===== src/rtl/seq_pkg.sv =====
// Shared types and constants for the five-phase sequencer: FSM states,
// phase indices and a one-hot helper used by the top and by consumers.
package seq_pkg;

  typedef enum logic [1:0] {
    IDLE   = 2'd0,
    RUN    = 2'd1,
    STEP   = 2'd2,
    HALTED = 2'd3
  } seq_state_t;

  localparam int NUM_PHASES = 5;

  localparam logic [2:0] PH_P1 = 3'd0;
  localparam logic [2:0] PH_P2 = 3'd1;
  localparam logic [2:0] PH_P3 = 3'd2;
  localparam logic [2:0] PH_P4 = 3'd3;
  localparam logic [2:0] PH_P5 = 3'd4;

  // One-hot decode of a phase index (0..4) onto the five phase lines.
  function automatic logic [NUM_PHASES-1:0] phase_onehot(input logic [2:0] ph);
    phase_onehot = NUM_PHASES'(1) << ph;
  endfunction

endpackage


===== src/rtl/phase_sequencer_if.sv =====
// Control/timing bundle between the phase sequencer and the processor.
// master = sequencer side (drives phase/strobe/fill), slave = consumer side
// (drives exec/step/halt). instr_count exists only with PHASE_SEQ_PERF_EN.
// There is no valid/ready handshake here: exec and step are level inputs
// that the sequencer synchronizes itself, halt is sampled on the last clock
// of P5, and every output is a registered level valid on every clock.
interface phase_sequencer_if;
  import seq_pkg::*;

  logic                  exec;
  logic                  step;
  logic                  halt;
  logic [2:0]            phase;
  logic [NUM_PHASES-1:0] phase_bus;
  logic [NUM_PHASES-1:0] fill_bus;
  logic                  running;
  logic                  halted;
  seq_state_t            state;      // debug view of the FSM
`ifdef PHASE_SEQ_PERF_EN
  logic [15:0]           instr_count;

  modport master (
    input  exec, step, halt,
    output phase, phase_bus, fill_bus, running, halted, state, instr_count
  );
  modport slave (
    output exec, step, halt,
    input  phase, phase_bus, fill_bus, running, halted, state, instr_count
  );
`else
  modport master (
    input  exec, step, halt,
    output phase, phase_bus, fill_bus, running, halted, state
  );
  modport slave (
    output exec, step, halt,
    input  phase, phase_bus, fill_bus, running, halted, state
  );
`endif

endinterface


===== src/rtl/sync_edge.sv =====
// Two-flop synchronizer for an asynchronous level input followed by a
// registered rising-edge detector: one-clock pulse 3 clocks after the edge.
module sync_edge (
  input  logic clock,
  input  logic reset,
  input  logic d_i,
  output logic pulse_o
);

  logic meta_q, sync_q, prev_q, pulse_q;

  // Synchronize, remember the previous synchronized level, register the edge.
  always_ff @(posedge clock or posedge reset) begin
    if (reset) begin
      meta_q  <= 1'b0;
      sync_q  <= 1'b0;
      prev_q  <= 1'b0;
      pulse_q <= 1'b0;
    end else begin
      meta_q  <= d_i;
      sync_q  <= meta_q;
      prev_q  <= sync_q;
      pulse_q <= sync_q & ~prev_q;
    end
  end

  assign pulse_o = pulse_q;

endmodule


===== src/rtl/phase_sequencer.sv =====
// Five-phase (P1..P5) timing generator with run/stop, single-step and halt.
// All outputs are registered copies of next-state decode, so phase_bus is
// glitch-free and may be used as a clock by the datapath.
// Optional retired-instruction counter: define PHASE_SEQ_PERF_EN.
// PHASE_CYCLES must be even and >= 2; 1 <= STROBE_CYCLES < PHASE_CYCLES.
module phase_sequencer
  import seq_pkg::*;
#(
  parameter int PHASE_CYCLES  = 2,
  parameter int STROBE_CYCLES = 1
) (
  input  logic               clock,
  input  logic               reset,
  phase_sequencer_if.master  bus
);

  localparam int CCW = (PHASE_CYCLES > 2) ? $clog2(PHASE_CYCLES) : 1;
  localparam logic [CCW-1:0] CC_LAST = CCW'(PHASE_CYCLES - 1);
  localparam logic [CCW-1:0] CC_STB  = CCW'(PHASE_CYCLES - STROBE_CYCLES);

  logic                  exec_pulse, step_pulse;
  seq_state_t            state_q, state_d;
  logic [CCW-1:0]        cc_q, cc_d;
  logic [2:0]            ph_q, ph_d;
  logic                  stop_pend_q, stop_pend_d;
  logic [NUM_PHASES-1:0] fill_q, fill_d;
  logic [NUM_PHASES-1:0] pb_q, pb_d;
  logic                  running_q, running_d;
  logic                  halted_q, halted_d;
  logic                  last_clk, retire;

  sync_edge u_exec_sync (.clock(clock), .reset(reset), .d_i(bus.exec), .pulse_o(exec_pulse));
  sync_edge u_step_sync (.clock(clock), .reset(reset), .d_i(bus.step), .pulse_o(step_pulse));

  // Next-state, phase counter and output decode; outputs derive from the
  // next state so their registers line up with the state registers.
  always_comb begin
    state_d     = state_q;
    cc_d        = cc_q;
    ph_d        = ph_q;
    stop_pend_d = stop_pend_q;
    last_clk    = (cc_q == CC_LAST) && (ph_q == PH_P5);
    retire      = 1'b0;

    case (state_q)
      IDLE: begin
        cc_d = '0;
        ph_d = PH_P1;
        if (exec_pulse)      state_d = RUN;
        else if (step_pulse) state_d = STEP;
      end
      RUN, STEP: begin
        if (state_q == RUN && exec_pulse) stop_pend_d = 1'b1;
        if (cc_q == CC_LAST) begin
          cc_d = '0;
          ph_d = (ph_q == PH_P5) ? PH_P1 : ph_q + 3'd1;
        end else begin
          cc_d = cc_q + CCW'(1);
        end
        // Exits only at the end of P5, so an instruction is never cut short.
        if (last_clk) begin
          retire = 1'b1;
          if (bus.halt) begin
            state_d     = HALTED;
            stop_pend_d = 1'b0;
          end else if (state_q == STEP || stop_pend_q) begin
            state_d     = IDLE;
            stop_pend_d = 1'b0;
          end
        end
      end
      HALTED: begin
        cc_d = '0;
        ph_d = PH_P1;
      end
      default: begin
        state_d     = IDLE;
        cc_d        = '0;
        ph_d        = PH_P1;
        stop_pend_d = 1'b0;
      end
    endcase

    running_d = (state_d == RUN) || (state_d == STEP);
    halted_d  = (state_d == HALTED);
    fill_d    = running_d ? phase_onehot(ph_d) : '0;
    pb_d      = (running_d && (cc_d >= CC_STB)) ? phase_onehot(ph_d) : '0;
  end

  // State, phase counter and registered outputs; reset drops everything.
  always_ff @(posedge clock or posedge reset) begin
    if (reset) begin
      state_q     <= IDLE;
      cc_q        <= '0;
      ph_q        <= PH_P1;
      stop_pend_q <= 1'b0;
      fill_q      <= '0;
      pb_q        <= '0;
      running_q   <= 1'b0;
      halted_q    <= 1'b0;
    end else begin
      state_q     <= state_d;
      cc_q        <= cc_d;
      ph_q        <= ph_d;
      stop_pend_q <= stop_pend_d;
      fill_q      <= fill_d;
      pb_q        <= pb_d;
      running_q   <= running_d;
      halted_q    <= halted_d;
    end
  end

  assign bus.phase     = ph_q;
  assign bus.phase_bus = pb_q;
  assign bus.fill_bus  = fill_q;
  assign bus.running   = running_q;
  assign bus.halted    = halted_q;
  assign bus.state     = state_q;

`ifdef PHASE_SEQ_PERF_EN
  logic [15:0] count_q;

  // Count every completed P5 in RUN or STEP, the halting one included.
  always_ff @(posedge clock or posedge reset) begin
    if (reset)       count_q <= '0;
    else if (retire) count_q <= count_q + 16'd1;
  end

  assign bus.instr_count = count_q;
`else
  logic unused_retire;
  assign unused_retire = retire;
`endif

endmodule


===== src/flat_wrapper.sv =====
// flat-port wrapper written by rule: the top's interface ports become plain ports
module phase_sequencer_flat import seq_pkg::*;
#(
  parameter int PHASE_CYCLES  = 2,
  parameter int STROBE_CYCLES = 1
)
  (clock, reset, bus_exec, bus_step, bus_halt, bus_phase, bus_phase_bus, bus_fill_bus, bus_running, bus_halted, bus_state);
  phase_sequencer_if bus_i ();
  input  logic clock;
  input  logic reset;
  input wire logic [$bits(bus_i.exec)-1:0] bus_exec;
  input wire logic [$bits(bus_i.step)-1:0] bus_step;
  input wire logic [$bits(bus_i.halt)-1:0] bus_halt;
  output wire logic [$bits(bus_i.phase)-1:0] bus_phase;
  output wire logic [$bits(bus_i.phase_bus)-1:0] bus_phase_bus;
  output wire logic [$bits(bus_i.fill_bus)-1:0] bus_fill_bus;
  output wire logic [$bits(bus_i.running)-1:0] bus_running;
  output wire logic [$bits(bus_i.halted)-1:0] bus_halted;
  output wire logic [$bits(bus_i.state)-1:0] bus_state;
  assign bus_i.exec = bus_exec;
  assign bus_i.step = bus_step;
  assign bus_i.halt = bus_halt;
  assign bus_phase = bus_i.phase;
  assign bus_phase_bus = bus_i.phase_bus;
  assign bus_fill_bus = bus_i.fill_bus;
  assign bus_running = bus_i.running;
  assign bus_halted = bus_i.halted;
  assign bus_state = bus_i.state;
  phase_sequencer #(.PHASE_CYCLES(PHASE_CYCLES), .STROBE_CYCLES(STROBE_CYCLES)) u_core (.clock(clock), .reset(reset), .bus(bus_i));
endmodule

===== config.mk =====
export PLATFORM = ihp-sg13g2
export DESIGN_NAME = phase_sequencer_flat
export DESIGN_NICKNAME = d
export VERILOG_FILES = /design/src/rtl/seq_pkg.sv /design/src/rtl/phase_sequencer_if.sv /design/src/rtl/sync_edge.sv /design/src/rtl/phase_sequencer.sv /design/src/flat_wrapper.sv
export SDC_FILE = /design/constraint.sdc
export NUM_CORES = 1
export LEC_CHECK = 0
export BUFFER_PORTS_ARGS = -buffer_cell sg13g2_buf_2
export CAP_MARGIN = 20
export CORE_AREA = 18 18 81 84
export CTS_CLUSTER_DIAMETER = 40
export CTS_CLUSTER_SIZE = 5
export DETAILED_ROUTE_END_ITERATION = 7
export DIE_AREA = 0 0 99 102
export GPL_ROUTABILITY_DRIVEN = 0
export PLACE_DENSITY = 0.81
export REMOVE_ABC_BUFFERS = 1
export SLEW_MARGIN = 25
export SYNTH_ARGS = -nofsm -noshare
export SYNTH_HDL_FRONTEND = slang
export SYNTH_HIERARCHICAL = 1
export SYNTH_SLANG_ARGS = --single-unit

===== constraint.sdc =====
create_clock -name clock -period 1.7 [get_ports clock]
set_input_delay 0.34 -clock clock [delete_from_list [all_inputs] [get_ports clock]]
set_output_delay 0.34 -clock clock [all_outputs]
set_load 0.005 [all_outputs]

==> impl_metrics.csv, run 1 <==
group,metric,value,unit
run_status,outcome,"finished, final reports clean",
grt,grt_pass1_vias,821,
grt,grt_max_degree,9,
drt,avgViaCountPerCell,5.917,
clock_network,insertion_delay,0.20,ns
synth,synth_comb_area_leader,"simple AND/OR/NAND/NOR gates",
sta,timing.fmax,918.1,MHz
place,pre_cts_slack,0.6554,ns
sta,worst_slew_pin_slew,0.2060,ns
drt,dr.pass1.iters,4,
die,boundaryPins,22,
sta,setup_violations,0,
clock_network,root_buffer,"buf_2",
worst_setup_path,path_buf_inv,1,
worst_setup_path,cp_max_fo,8,
finish,fin_nets,139,
place,port_buffers,21,
synth,yosys.area_share.simple,0.2157,
worst_setup_path,crit_path_max_incr_delay,0.19,ns
synth,synthXorXnorAreaFrac,0.01426,
drt,ant_nets,0,
synth,synth_top_cell_area_share,0.6498,
sta,final.setup.tns,0,ns
clock_network,clock_path_buffers,2,
grt,grt-ovfl-total,0,
finish,area_growth,12.30,%
drt,drc,0,
synth,syn_avg_cell_area,20.36,um^2
worst_setup_path,crit_type,"reg -> reg",
clock_network,cts_sinks,27,
worst_setup_path,crit_slowest_cell,"dfrbpq_1",
job,drv_cap,0,
synth,synthMostInstantiatedCell,"dfrbpq_1",
sta,slew_violations,0,
power,total_leakage_power,118.0,nW
min_path,worstHoldEndpoint,"u_core/u_step_sync/sync_q",
synth,ys_warn_count,6,
sta,period_share,0.6407,
clock_network,ctsHoldBuffers,0,
finish,antenna_cells,0,
synth,ys_ff_latch,27,
worst_setup_path,rr_endpoint,"u_core/bus.fill_bus[0]",
die,die_y,102,um
die,rows,17,
die,start_util,0.5077,
clock_network,cts_tree,"built",
clock_network,cts.clk_slew.worst_paths,0.07,ns
clock_network,post_cts.repair.setup_buffers,0,
drt,vias,787,
finish,drive_gt1_frac,0.2331,
worst_setup_path,rrSetupSlack,0.61,ns
synth,synth.cell_area,0.002036,mm^2
synth,synth_cells,100,
die,die_area,0.01010,mm^2
worst_setup_path,r2r_start,"u_core/bus.phase[0]",
grt,globalRouteTotalUtil,0.04683,
synth,synth_compound_area_frac,0.06770,
worst_setup_path,critical_path_arrival,1.15,ns
worst_setup_path,cp-start-kind,"flip-flop",
die,coreArea,0.004010,mm^2
synth,synth-seq-area-share,0.6498,
synth,synthMuxAreaShare,0.008913,
min_path,holdPathStages,0,
worst_setup_path,cp_top_family,"compound AO/OA/AOI/OAI gates",
grt,grt_antenna_before_repair,0,
sta,fanout_violations,0,
sta,rsz0062_at_grt,"false",
power,power_density,552.9,mW/mm^2
drt,routed_wirelength,2973,um
synth,ys_types,25,
min_path,holdCritStartpoint,"u_core/u_step_sync/meta_q",
worst_setup_path,worst_setup_path_end_kind,"flip-flop",
worst_setup_path,path_cells,"buf_1, nor2b_2, nand4_1, a21o_1, a221oi_1",
synth,ys.flop_type,"dfrbpq_1",
drt,first_iter_violations,71,
clock_network,ctsResizeCount,0,
clock_network,numCtsBuffers,5,
synth,synthTopCellsByArea,"dfrbpq_1, nor2_1, nand2b_1, nor2b_1, nor2b_2",
synth,synth_area_leader_cell,"dfrbpq_1",
sta,finalWorstSetupSlack,0.6108,ns
place,hpwl,2313,um
sta,finalCriticalPeriod,1.089,ns
drt,post_drt_wl_per_cell,22.35,um
min_path,min_path_type,"reg -> reg",
sta,max_slew_margin,0.9179,
sta,hold_viol_final,0,
die,taps,0,
grt,grt_pass1_wl,5032,um
power,irDropWorstVdd,0.003676,V
worst_setup_path,required,1.76,ns
die,die_w,99,um
worst_setup_path,reg2reg_depth,5,
power,power,1.264,mW
synth,synth_common_cells,"dfrbpq_1, nor2_1, nand2b_1",
finish,final_area,0.002286,mm^2
sta,skew,0.004497,ns
place,post_dp_cell_area,0.002235,mm^2
clock_network,htree_levels,2,
==> metal layers <==
layer,track usage,wire [um],share of wire,vias up
Metal1,-,-,-,417
Metal2,0.1316,1732,0.58,348
Metal3,0.06280,1111,0.37,22
Metal4,0,128,0.043,0
Metal5,0,0,0,-
==> cell type report <==
class / instances / area, um^2
clock buffer: 5 / 45.36
timing repair buffer: 30 / 255.8
multi-input combinational: 64 / 624.2
sequential: 27 / 1323
clock inverter: 1 / 5.443
inverter: 6 / 32.66
fill: 215 / 1724
==> where the power goes <==
| group | internal, mW | switching (mW) | total [mW] |
|---|---|---|---|
| combinational | 0.0723 | 0.0919 | 0.164 |
| sequential | 0.908 | 0.0154 | 0.924 |
| clock | 0.0608 | 0.115 | 0.176 |
| total | 1.04 | 0.222 | 1.26 |
==> logic make-up after synthesis <==
| family | after synthesis |
|---|---|
| AOI/OAI and AO/OA | 13 |
| xor gates and xnor gates | 2 |
| buffers and inverters | 9 |
| DFF | 27 |
| muxes | 1 |
| and+or+nand+nor | 48 |
==> worst max path at each step <==
stage                              from                      to  slack (ns)  depth (start not counted)
floorplan                   u_core/cc_q  u_core/bus.fill_bus[0]        0.70                          4
detailed placement  u_core/bus.phase[0]  u_core/bus.fill_bus[0]        0.66                          5
finish              u_core/bus.phase[0]  u_core/bus.fill_bus[0]        0.61                          5
global route        u_core/bus.phase[0]  u_core/bus.fill_bus[0]        0.47                          5
CTS                 u_core/bus.phase[0]  u_core/bus.fill_bus[0]        0.61                          5
global placement    u_core/bus.phase[0]  u_core/bus.fill_bus[0]        0.72                          5
==> placed cells by master, fill, tap and decap left out, types with 2 or more instances in the layout <==
| cell | n |
|---|---|
| dfrbpq_1 | 27 |
| buf_2 | 26 |
| nor2_1 | 12 |
| buf_1 | 9 |
| nand2b_1 | 8 |
| inv_1 | 7 |
| nor2b_1 | 7 |
| nand2_1 | 5 |
| a21oi_1 | 5 |
| nor2b_2 | 4 |
| a21o_1 | 3 |
| nand4_1 | 3 |
| a22oi_1 | 2 |
| nor4_1 | 2 |
| nand3_1 | 2 |
| o21ai_1 | 2 |
==> flip-flops by register name (all words and copies together), names as in the netlist <==
signal,flops
u_core/u_step_sync/pulse_o,1
u_core/u_exec_sync/prev_q,1
u_core/u_exec_sync/sync_q,1
u_core/bus.running,1
u_core/bus.phase,3
u_core/u_step_sync/sync_q,1
u_core/cc_q,1
u_core/bus.fill_bus,5
u_core/bus.state,2
u_core/bus.phase_bus,5
u_core/u_exec_sync/meta_q,1
u_core/u_step_sync/prev_q,1
u_core/u_exec_sync/pulse_o,1
u_core/u_step_sync/meta_q,1
u_core/bus.halted,1
u_core/stop_pend_q,1
==> worst reg2reg max path, delay by kind of cell, from the launching register on <==
kind,cells,stage delay [ns]
AO/OA/AOI/OAI,2,0.32
buffers and inverters,1,0.14
flip-flops,1,0.19
AND/OR/NAND/NOR,2,0.30
==> metrics by stage <==
| step | util | instances | hold WS (ns) |
|---|---|---|---|
| 2_1_floorplan | - | 97 | 0.1836 |
| 3_3_place_gp | 0.5575 | 127 | 0.1893 |
| 3_5_place_dp | 0.5575 | 127 | 0.1857 |
| 4_1_cts | 0.5701 | 133 | 0.2073 |
| 5_1_grt | 0.5701 | 133 | 0.1758 |
| 6_report | 0.5701 | 133 | 0.2061 |
Note: power is estimated with default switching activity, not from simulation.
==> run 2, diff against run 1 <==
--- a/config.mk
+++ b/config.mk
@@ -5,6 +5,7 @@
 export SDC_FILE = /design/constraint.sdc
 export NUM_CORES = 1
 export LEC_CHECK = 0
+export ABC_AREA = 1
 export BUFFER_PORTS_ARGS = -buffer_cell sg13g2_buf_2
 export CAP_MARGIN = 20
 export CORE_AREA = 18 18 81 84
@@ -13,7 +14,7 @@
 export DETAILED_ROUTE_END_ITERATION = 7
 export DIE_AREA = 0 0 99 102
 export GPL_ROUTABILITY_DRIVEN = 0
-export PLACE_DENSITY = 0.81
+export PLACE_DENSITY = 0.78
 export REMOVE_ABC_BUFFERS = 1
 export SLEW_MARGIN = 25
 export SYNTH_ARGS = -nofsm -noshare
==> constraint.sdc (replaced) <==
create_clock -name clock -period 1.1 [get_ports clock]
set_input_delay 0.22 -clock clock [delete_from_list [all_inputs] [get_ports clock]]
set_output_delay 0.22 -clock clock [all_outputs]
set_load 0.005 [all_outputs]
==> impl_metrics.csv, run 2 <==
group,metric,value,unit
run_status,outcome,"finished, final reports clean",
finish,drive_gt1_frac,0.3723,
worst_setup_path,cp-start-kind,"flip-flop",
drt,vias,763,
synth,syn_avg_cell_area,19.17,um^2
power,power_density,822.4,mW/mm^2
finish,area_growth,17.62,%
sta,period_share,0.9477,
synth,ys_warn_count,6,
grt,grt_antenna_before_repair,0,
finish,n_fill_cell,232,
die,boundaryPins,22,
place,dp_cells,124,
worst_setup_path,setup.worst_path.start,"u_core/cc_q",
synth,ys_ff_latch,27,
worst_setup_path,r2r_start,"u_core/cc_q",
drt,dr.pass1.iters,4,
clock_network,cts_sinks,27,
place,port_buffers,21,
clock_network,numCtsBuffers,5,
worst_setup_path,cp_max_fo,6,
grt,grt_pass1_vias,764,
finish,final_cell_mix,"buf_2, dfrbpq_1, inv_1, nand2_1, nor2_1",
die,die_area,0.01010,mm^2
finish,seq_area,0.001328,mm^2
drt,route.metal3.wl,1093,um
clock_network,cts.clk_slew.worst_paths,0.07,ns
synth,synthTopCellsByArea,"dfrbpq_1, nand2_1, inv_1, nor2_1, nor2_2",
power,p_sw_frac,0.1637,
power,power_frac_seq,0.757,
drt,routed_wirelength,2939,um
drt,drc,0,
sta,fanout_violations,0,
finish,antenna_cells,0,
min_path,holdCritStartpoint,"bus_exec",
drt,post_drt_wl_per_cell,21.45,um
finish,layout_commonest_cell,"buf_2",
sta,hold_ws,0.09271,ns
grt,grt_max_degree,9,
die,coreArea,0.004010,mm^2
drt,avgViaCountPerCell,5.569,
die,die_y,102,um
drt,ant_nets,0,
sta,finalWorstSetupSlack,0.05755,ns
die,rows,17,
synth,ys_types,17,
sta,setup_violations,0,
die,taps,0,
job,drv_cap,0,
sta,skew,0.006370,ns
grt,grt-ovfl-total,0,
clock_network,htree_levels,2,
worst_setup_path,worst_setup_path_end_kind,"flip-flop",
worst_setup_path,required,1.20,ns
drt,metal2_length,1755,um
synth,synth_common_cells,"dfrbpq_1, nand2_1, inv_1",
grt,grt_pass1_wl,4716,um
synth,synth_area_leader_cell,"dfrbpq_1",
power,pwr-share-comb,0.098,
finish,fin_nets,143,
synth,synth.cell_area,0.001936,mm^2
power,irDropWorstVdd,0.004188,V
synth,synth-seq-area-share,0.6832,
worst_setup_path,crit_type,"reg -> reg",
clock_network,cts_tree,"built",
sta,finalCriticalPeriod,1.042,ns
clock_network,clock_path_buffers,2,
power,p_int,1.566,mW
worst_setup_path,critical_path_arrival,1.14,ns
sta,final.setup.tns,0,ns
drt,route.metal4.wl,91,um
synth,synthMostInstantiatedCell,"dfrbpq_1",
sta,worst_slew_pin_slew,0.2189,ns
synth,ys.flop_type,"dfrbpq_1",
clock_network,insertion_delay,0.20,ns
power,p_switching,306.6,uW
die,start_util,0.4828,
finish,multi_input_area,508.0,um^2
synth,synth_top_cell_area_share,0.6832,
die,die_w,99,um
place,pre_cts_slack,0.05836,ns
drt,first_iter_violations,95,
sta,timing.fmax,959.3,MHz
finish,fin_cells,137,
power,clkPwrFrac,0.146,
place,hpwl,2261,um
min_path,min_path_type,"in -> reg",
clock_network,root_buffer,"buf_2",
grt,globalRouteTotalUtil,0.04506,
synth,synth_cells,101,
sta,hold_viol_final,0,
power,total_leakage_power,116.8,nW
clock_network,ctsHoldBuffers,0,
sta,max_slew_margin,0.9127,
sta,slew_violations,0,
run 2: cell count changes after synthesis, sizes merged, moves of 2 or more:
cell    change
nor3        +8
nor2        +4
nand2      +10
nor2b       -9
a21oi       -2
nand4       -3
inv        +14
a21o        -3
a22oi       -2
buf         -3
nor4        -2
nand2b      -6
run 2: layout make-up:
type,instances,share of cell area
Clock buffer,5,0.01992
Clock inverter,1,0.002390
Inverter,20,0.05578
Multi-Input combinational cell,54,0.2231
Sequential cell,27,0.5833
Timing Repair Buffer,30,0.1155
run 2: power groups by stage:
| stage | clock network [mW] | registers (mW) | logic [mW] |
|---|---|---|---|
| global route | 0.330 | 1.42 | 0.205 |
| finish | 0.273 | 1.42 | 0.183 |
| detailed placement | 0 | 1.44 | 0.162 |
| global placement | 0 | 1.44 | 0.159 |
| CTS | 0.285 | 1.41 | 0.163 |
| floorplan | 0 | 1.44 | 0.0907 |
run 2: through the flow:
step	cell area, um^2	util	total power, mW
floorplan	1936	-	1.527
global placement	2141	0.5339	1.595
detailed placement	2141	0.5339	1.602
CTS	2192	0.5466	1.863
global route	2277	0.5679	1.954
finish	2277	0.5679	1.873
run 2: worst paths after layout:
path | to | slack [ns] | depth (start not counted)
worst max-delay path | u_core/bus.fill_bus[0] | 0.06 | 7
worst min-delay path | u_core/u_exec_sync/meta_q | 0.09 | 1
worst max register to register | u_core/bus.fill_bus[0] | 0.06 | 7
worst min register to register | u_core/u_step_sync/sync_q | 0.21 | 0
max in group asynchronous | u_core/bus.phase_bus[3] | 0.44 | 3
min in group asynchronous | u_core/u_step_sync/pulse_o | 0.29 | 2
run 2: critical path, cell delays in order, from the launching register on:
cell and delay (ns):
dfrbpq_1 0.25, nand2_1 0.15, nor2_2 0.11, nor2_1 0.06
nor3_2 0.14, buf_1 0.12, nor2_1 0.04, nor2b_2 0.08
run 2: metal layers:
metal	track usage	vias up	part of all wire
Metal1	-	400	-
Metal2	0.1236	336	0.60
Metal3	0.06280	27	0.37
Metal4	0	0	0.031
Metal5	0	-	0
run 2: cell families (layout without fill, tap and decap cells):
group | Yosys count | in the layout | synth area share
buffers and inverters | 20 | 56 | 0.06560
and+or+nand+nor | 50 | 50 | 0.2324
AOI/OAI and AO/OA | 4 | 4 | 0.01874
DFF | 27 | 27 | 0.6832
run 2: timing repair:
action                                  CTS  global route
setup buffers                             0             7
endpoints found under the hold margin     0             0
resized for setup                         0             8
endpoints found under the setup margin    0             9
==> run 3, diff against run 2 <==
--- a/config.mk
+++ b/config.mk
@@ -5,16 +5,15 @@
 export SDC_FILE = /design/constraint.sdc
 export NUM_CORES = 1
 export LEC_CHECK = 0
-export ABC_AREA = 1
 export BUFFER_PORTS_ARGS = -buffer_cell sg13g2_buf_2
 export CAP_MARGIN = 20
-export CORE_AREA = 18 18 81 84
+export CORE_MARGIN = 18
+export CORE_UTILIZATION = 40
 export CTS_CLUSTER_DIAMETER = 40
 export CTS_CLUSTER_SIZE = 5
 export DETAILED_ROUTE_END_ITERATION = 7
-export DIE_AREA = 0 0 99 102
 export GPL_ROUTABILITY_DRIVEN = 0
-export PLACE_DENSITY = 0.78
+export PLACE_DENSITY = 0.65
 export REMOVE_ABC_BUFFERS = 1
 export SLEW_MARGIN = 25
 export SYNTH_ARGS = -nofsm -noshare
==> impl_metrics.csv, run 3 (synthesis gave the netlist of run 1 again) <==
group,metric,value,unit
run_status,outcome,"finished, final reports clean",
power,power_frac_seq,0.697,
place,port_buffers,21,
clock_network,insertion_delay,0.20,ns
clock_network,post_cts.repair.setup_buffers,0,
die,die_area,0.01152,mm^2
die,die_y,107.3,um
sta,skew,0.007730,ns
clock_network,htree_levels,2,
grt,grt_pass1_wl,5004,um
clock_network,root_buffer,"buf_4",
finish,drive_gt1_frac,0.2463,
job,drv_cap,0,
sta,finalWorstSetupSlack,0.1080,ns
power,total_leakage_power,167.3,nW
power,p_switching,365.9,uW
sta,timing.fmax,1008,MHz
clock_network,numCtsBuffers,5,
sta,period_share,0.9018,
die,rows,18,
finish,area_growth,14.17,%
die,die_w,107.3,um
power,pwr-share-comb,0.125,
place,hpwl,2292,um
grt,grt_pass1_vias,845,
finish,final_area,0.002324,mm^2
clock_network,cts_tree,"built",
die,start_util,0.4212,
sta,finalCriticalPeriod,0.9920,ns
worst_setup_path,cp-start-kind,"flip-flop",
worst_setup_path,path_cells,"buf_1, nand3b_1, nor4_1, a21o_1, a221oi_1",
drt,first_iter_violations,58,
power,power_density,887.9,mW/mm^2
drt,drc,0,
worst_setup_path,required,1.18,ns
clock_network,ctsHoldBuffers,0,
drt,ant_nets,0,
grt,grt-ovfl-total,0,
worst_setup_path,cp_top_family,"simple AND/OR/NAND/NOR gates",
power,irDropWorstVdd,0.005199,V
sta,slew_violations,0,
clock_network,ctsResizeCount,0,
drt,avgViaCountPerCell,5.903,
clock_network,cts.clk_slew.worst_paths,0.05,ns
worst_setup_path,crit_slowest_cell,"dfrbpq_1",
sta,setup_violations,0,
drt,routed_wirelength,3037,um
power,p_sw_frac,0.1773,
place,post_dp_cell_area,0.002246,mm^2
sta,max_slew_margin,0.8731,
sta,fanout_violations,0,
finish,final_util,0.4809,
power,clkPwrFrac,0.178,
worst_setup_path,crit_path_max_incr_delay,0.24,ns
drt,vias,791,
worst_setup_path,critical_path_arrival,1.07,ns
die,taps,0,
clock_network,clock_path_buffers,2,
min_path,min_path_type,"in -> reg",
sta,hold_viol_final,0,
die,coreArea,0.004834,mm^2
die,boundaryPins,22,
worst_setup_path,path_buf_inv,1,
grt,grt_antenna_before_repair,0,
power,p_int,1.698,mW
drt,post_drt_wl_per_cell,22.66,um
finish,fin_nets,140,
finish,antenna_cells,0,
grt,grt_max_degree,9,
place,pre_cts_slack,0.1390,ns
sta,rsz0062_at_grt,"false",
clock_network,cts_sinks,27,
worst_setup_path,cp_max_fo,6,
worst_setup_path,worst_setup_path_end_kind,"flip-flop",
drt,dr.pass1.iters,3,
grt,globalRouteTotalUtil,0.04067,
sta,final.setup.tns,0,ns
finish,layout_commonest_cell,"dfrbpq_1",
worst_setup_path,crit_type,"reg -> reg",
finish,final_cell_mix,"dfrbpq_1, buf_2, nor2_1, buf_1, nand2b_1",
sta,worst_slew_pin_slew,0.3181,ns
-- run 3: worst paths after layout --
kind	slack, ns	to	cells past startpoint	startpoint
setup reg to reg	0.11	u_core/bus.fill_bus[0]	5	u_core/bus.state[0]
min in group asynchronous	0.30	u_core/u_step_sync/pulse_o	2	reset
max in group asynchronous	0.56	u_core/bus.fill_bus[2]	3	reset
hold / removal	0.11	u_core/u_step_sync/meta_q	1	bus_step
setup / recovery	0.11	u_core/bus.fill_bus[0]	5	u_core/bus.state[0]
hold reg to reg	0.20	u_core/u_exec_sync/sync_q	0	u_core/u_exec_sync/meta_q
-- run 3: worst reg2reg max path, stage delays in order (launching register included) --
cell and delay, ns:
dfrbpq_1 0.24, buf_1 0.15, nand3b_1 0.11, nor4_1 0.15, a21o_1 0.14, a221oi_1 0.08
-- run 3: stage by stage --
stage / instances / total power, mW / hold slack, ns
final: 134 / 2.064 / 0.1111
after global routing: 134 / 2.154 / 0.09260
after CTS: 134 / 2.082 / 0.1032
after detailed placement: 128 / 1.715 / 0.1871
after global placement: 128 / 1.709 / 0.1868
after floorplan: 97 / 1.601 / 0.1836
-- run 3: layout make-up --
class / instances / area, um^2
clock inverters: 1 / 5.443
multi-input cells: 64 / 624.2
fillers: 286 / 2509
flip-flops and latches: 27 / 1323
inverters: 6 / 32.66
repair buffers: 31 / 266.7
clock buffers: 5 / 72.58
-- run 3: metal layers --
layer   part of all wire  track usage  wire (um)  up-vias
Metal1                 -            -          -      419
Metal2              0.59       0.1078       1804      368
Metal3              0.40      0.06067       1222        4
Metal4            0.0033            0         10        0
Metal5                 0            0          0        -
-- run 3: power groups by stage --
stage	sequential, mW	combinational, mW	clock [mW]
after CTS	1.44	0.261	0.381
after detailed placement	1.46	0.259	0
after global routing	1.44	0.292	0.418
final	1.44	0.257	0.368
after floorplan	1.47	0.131	0
after global placement	1.45	0.256	0
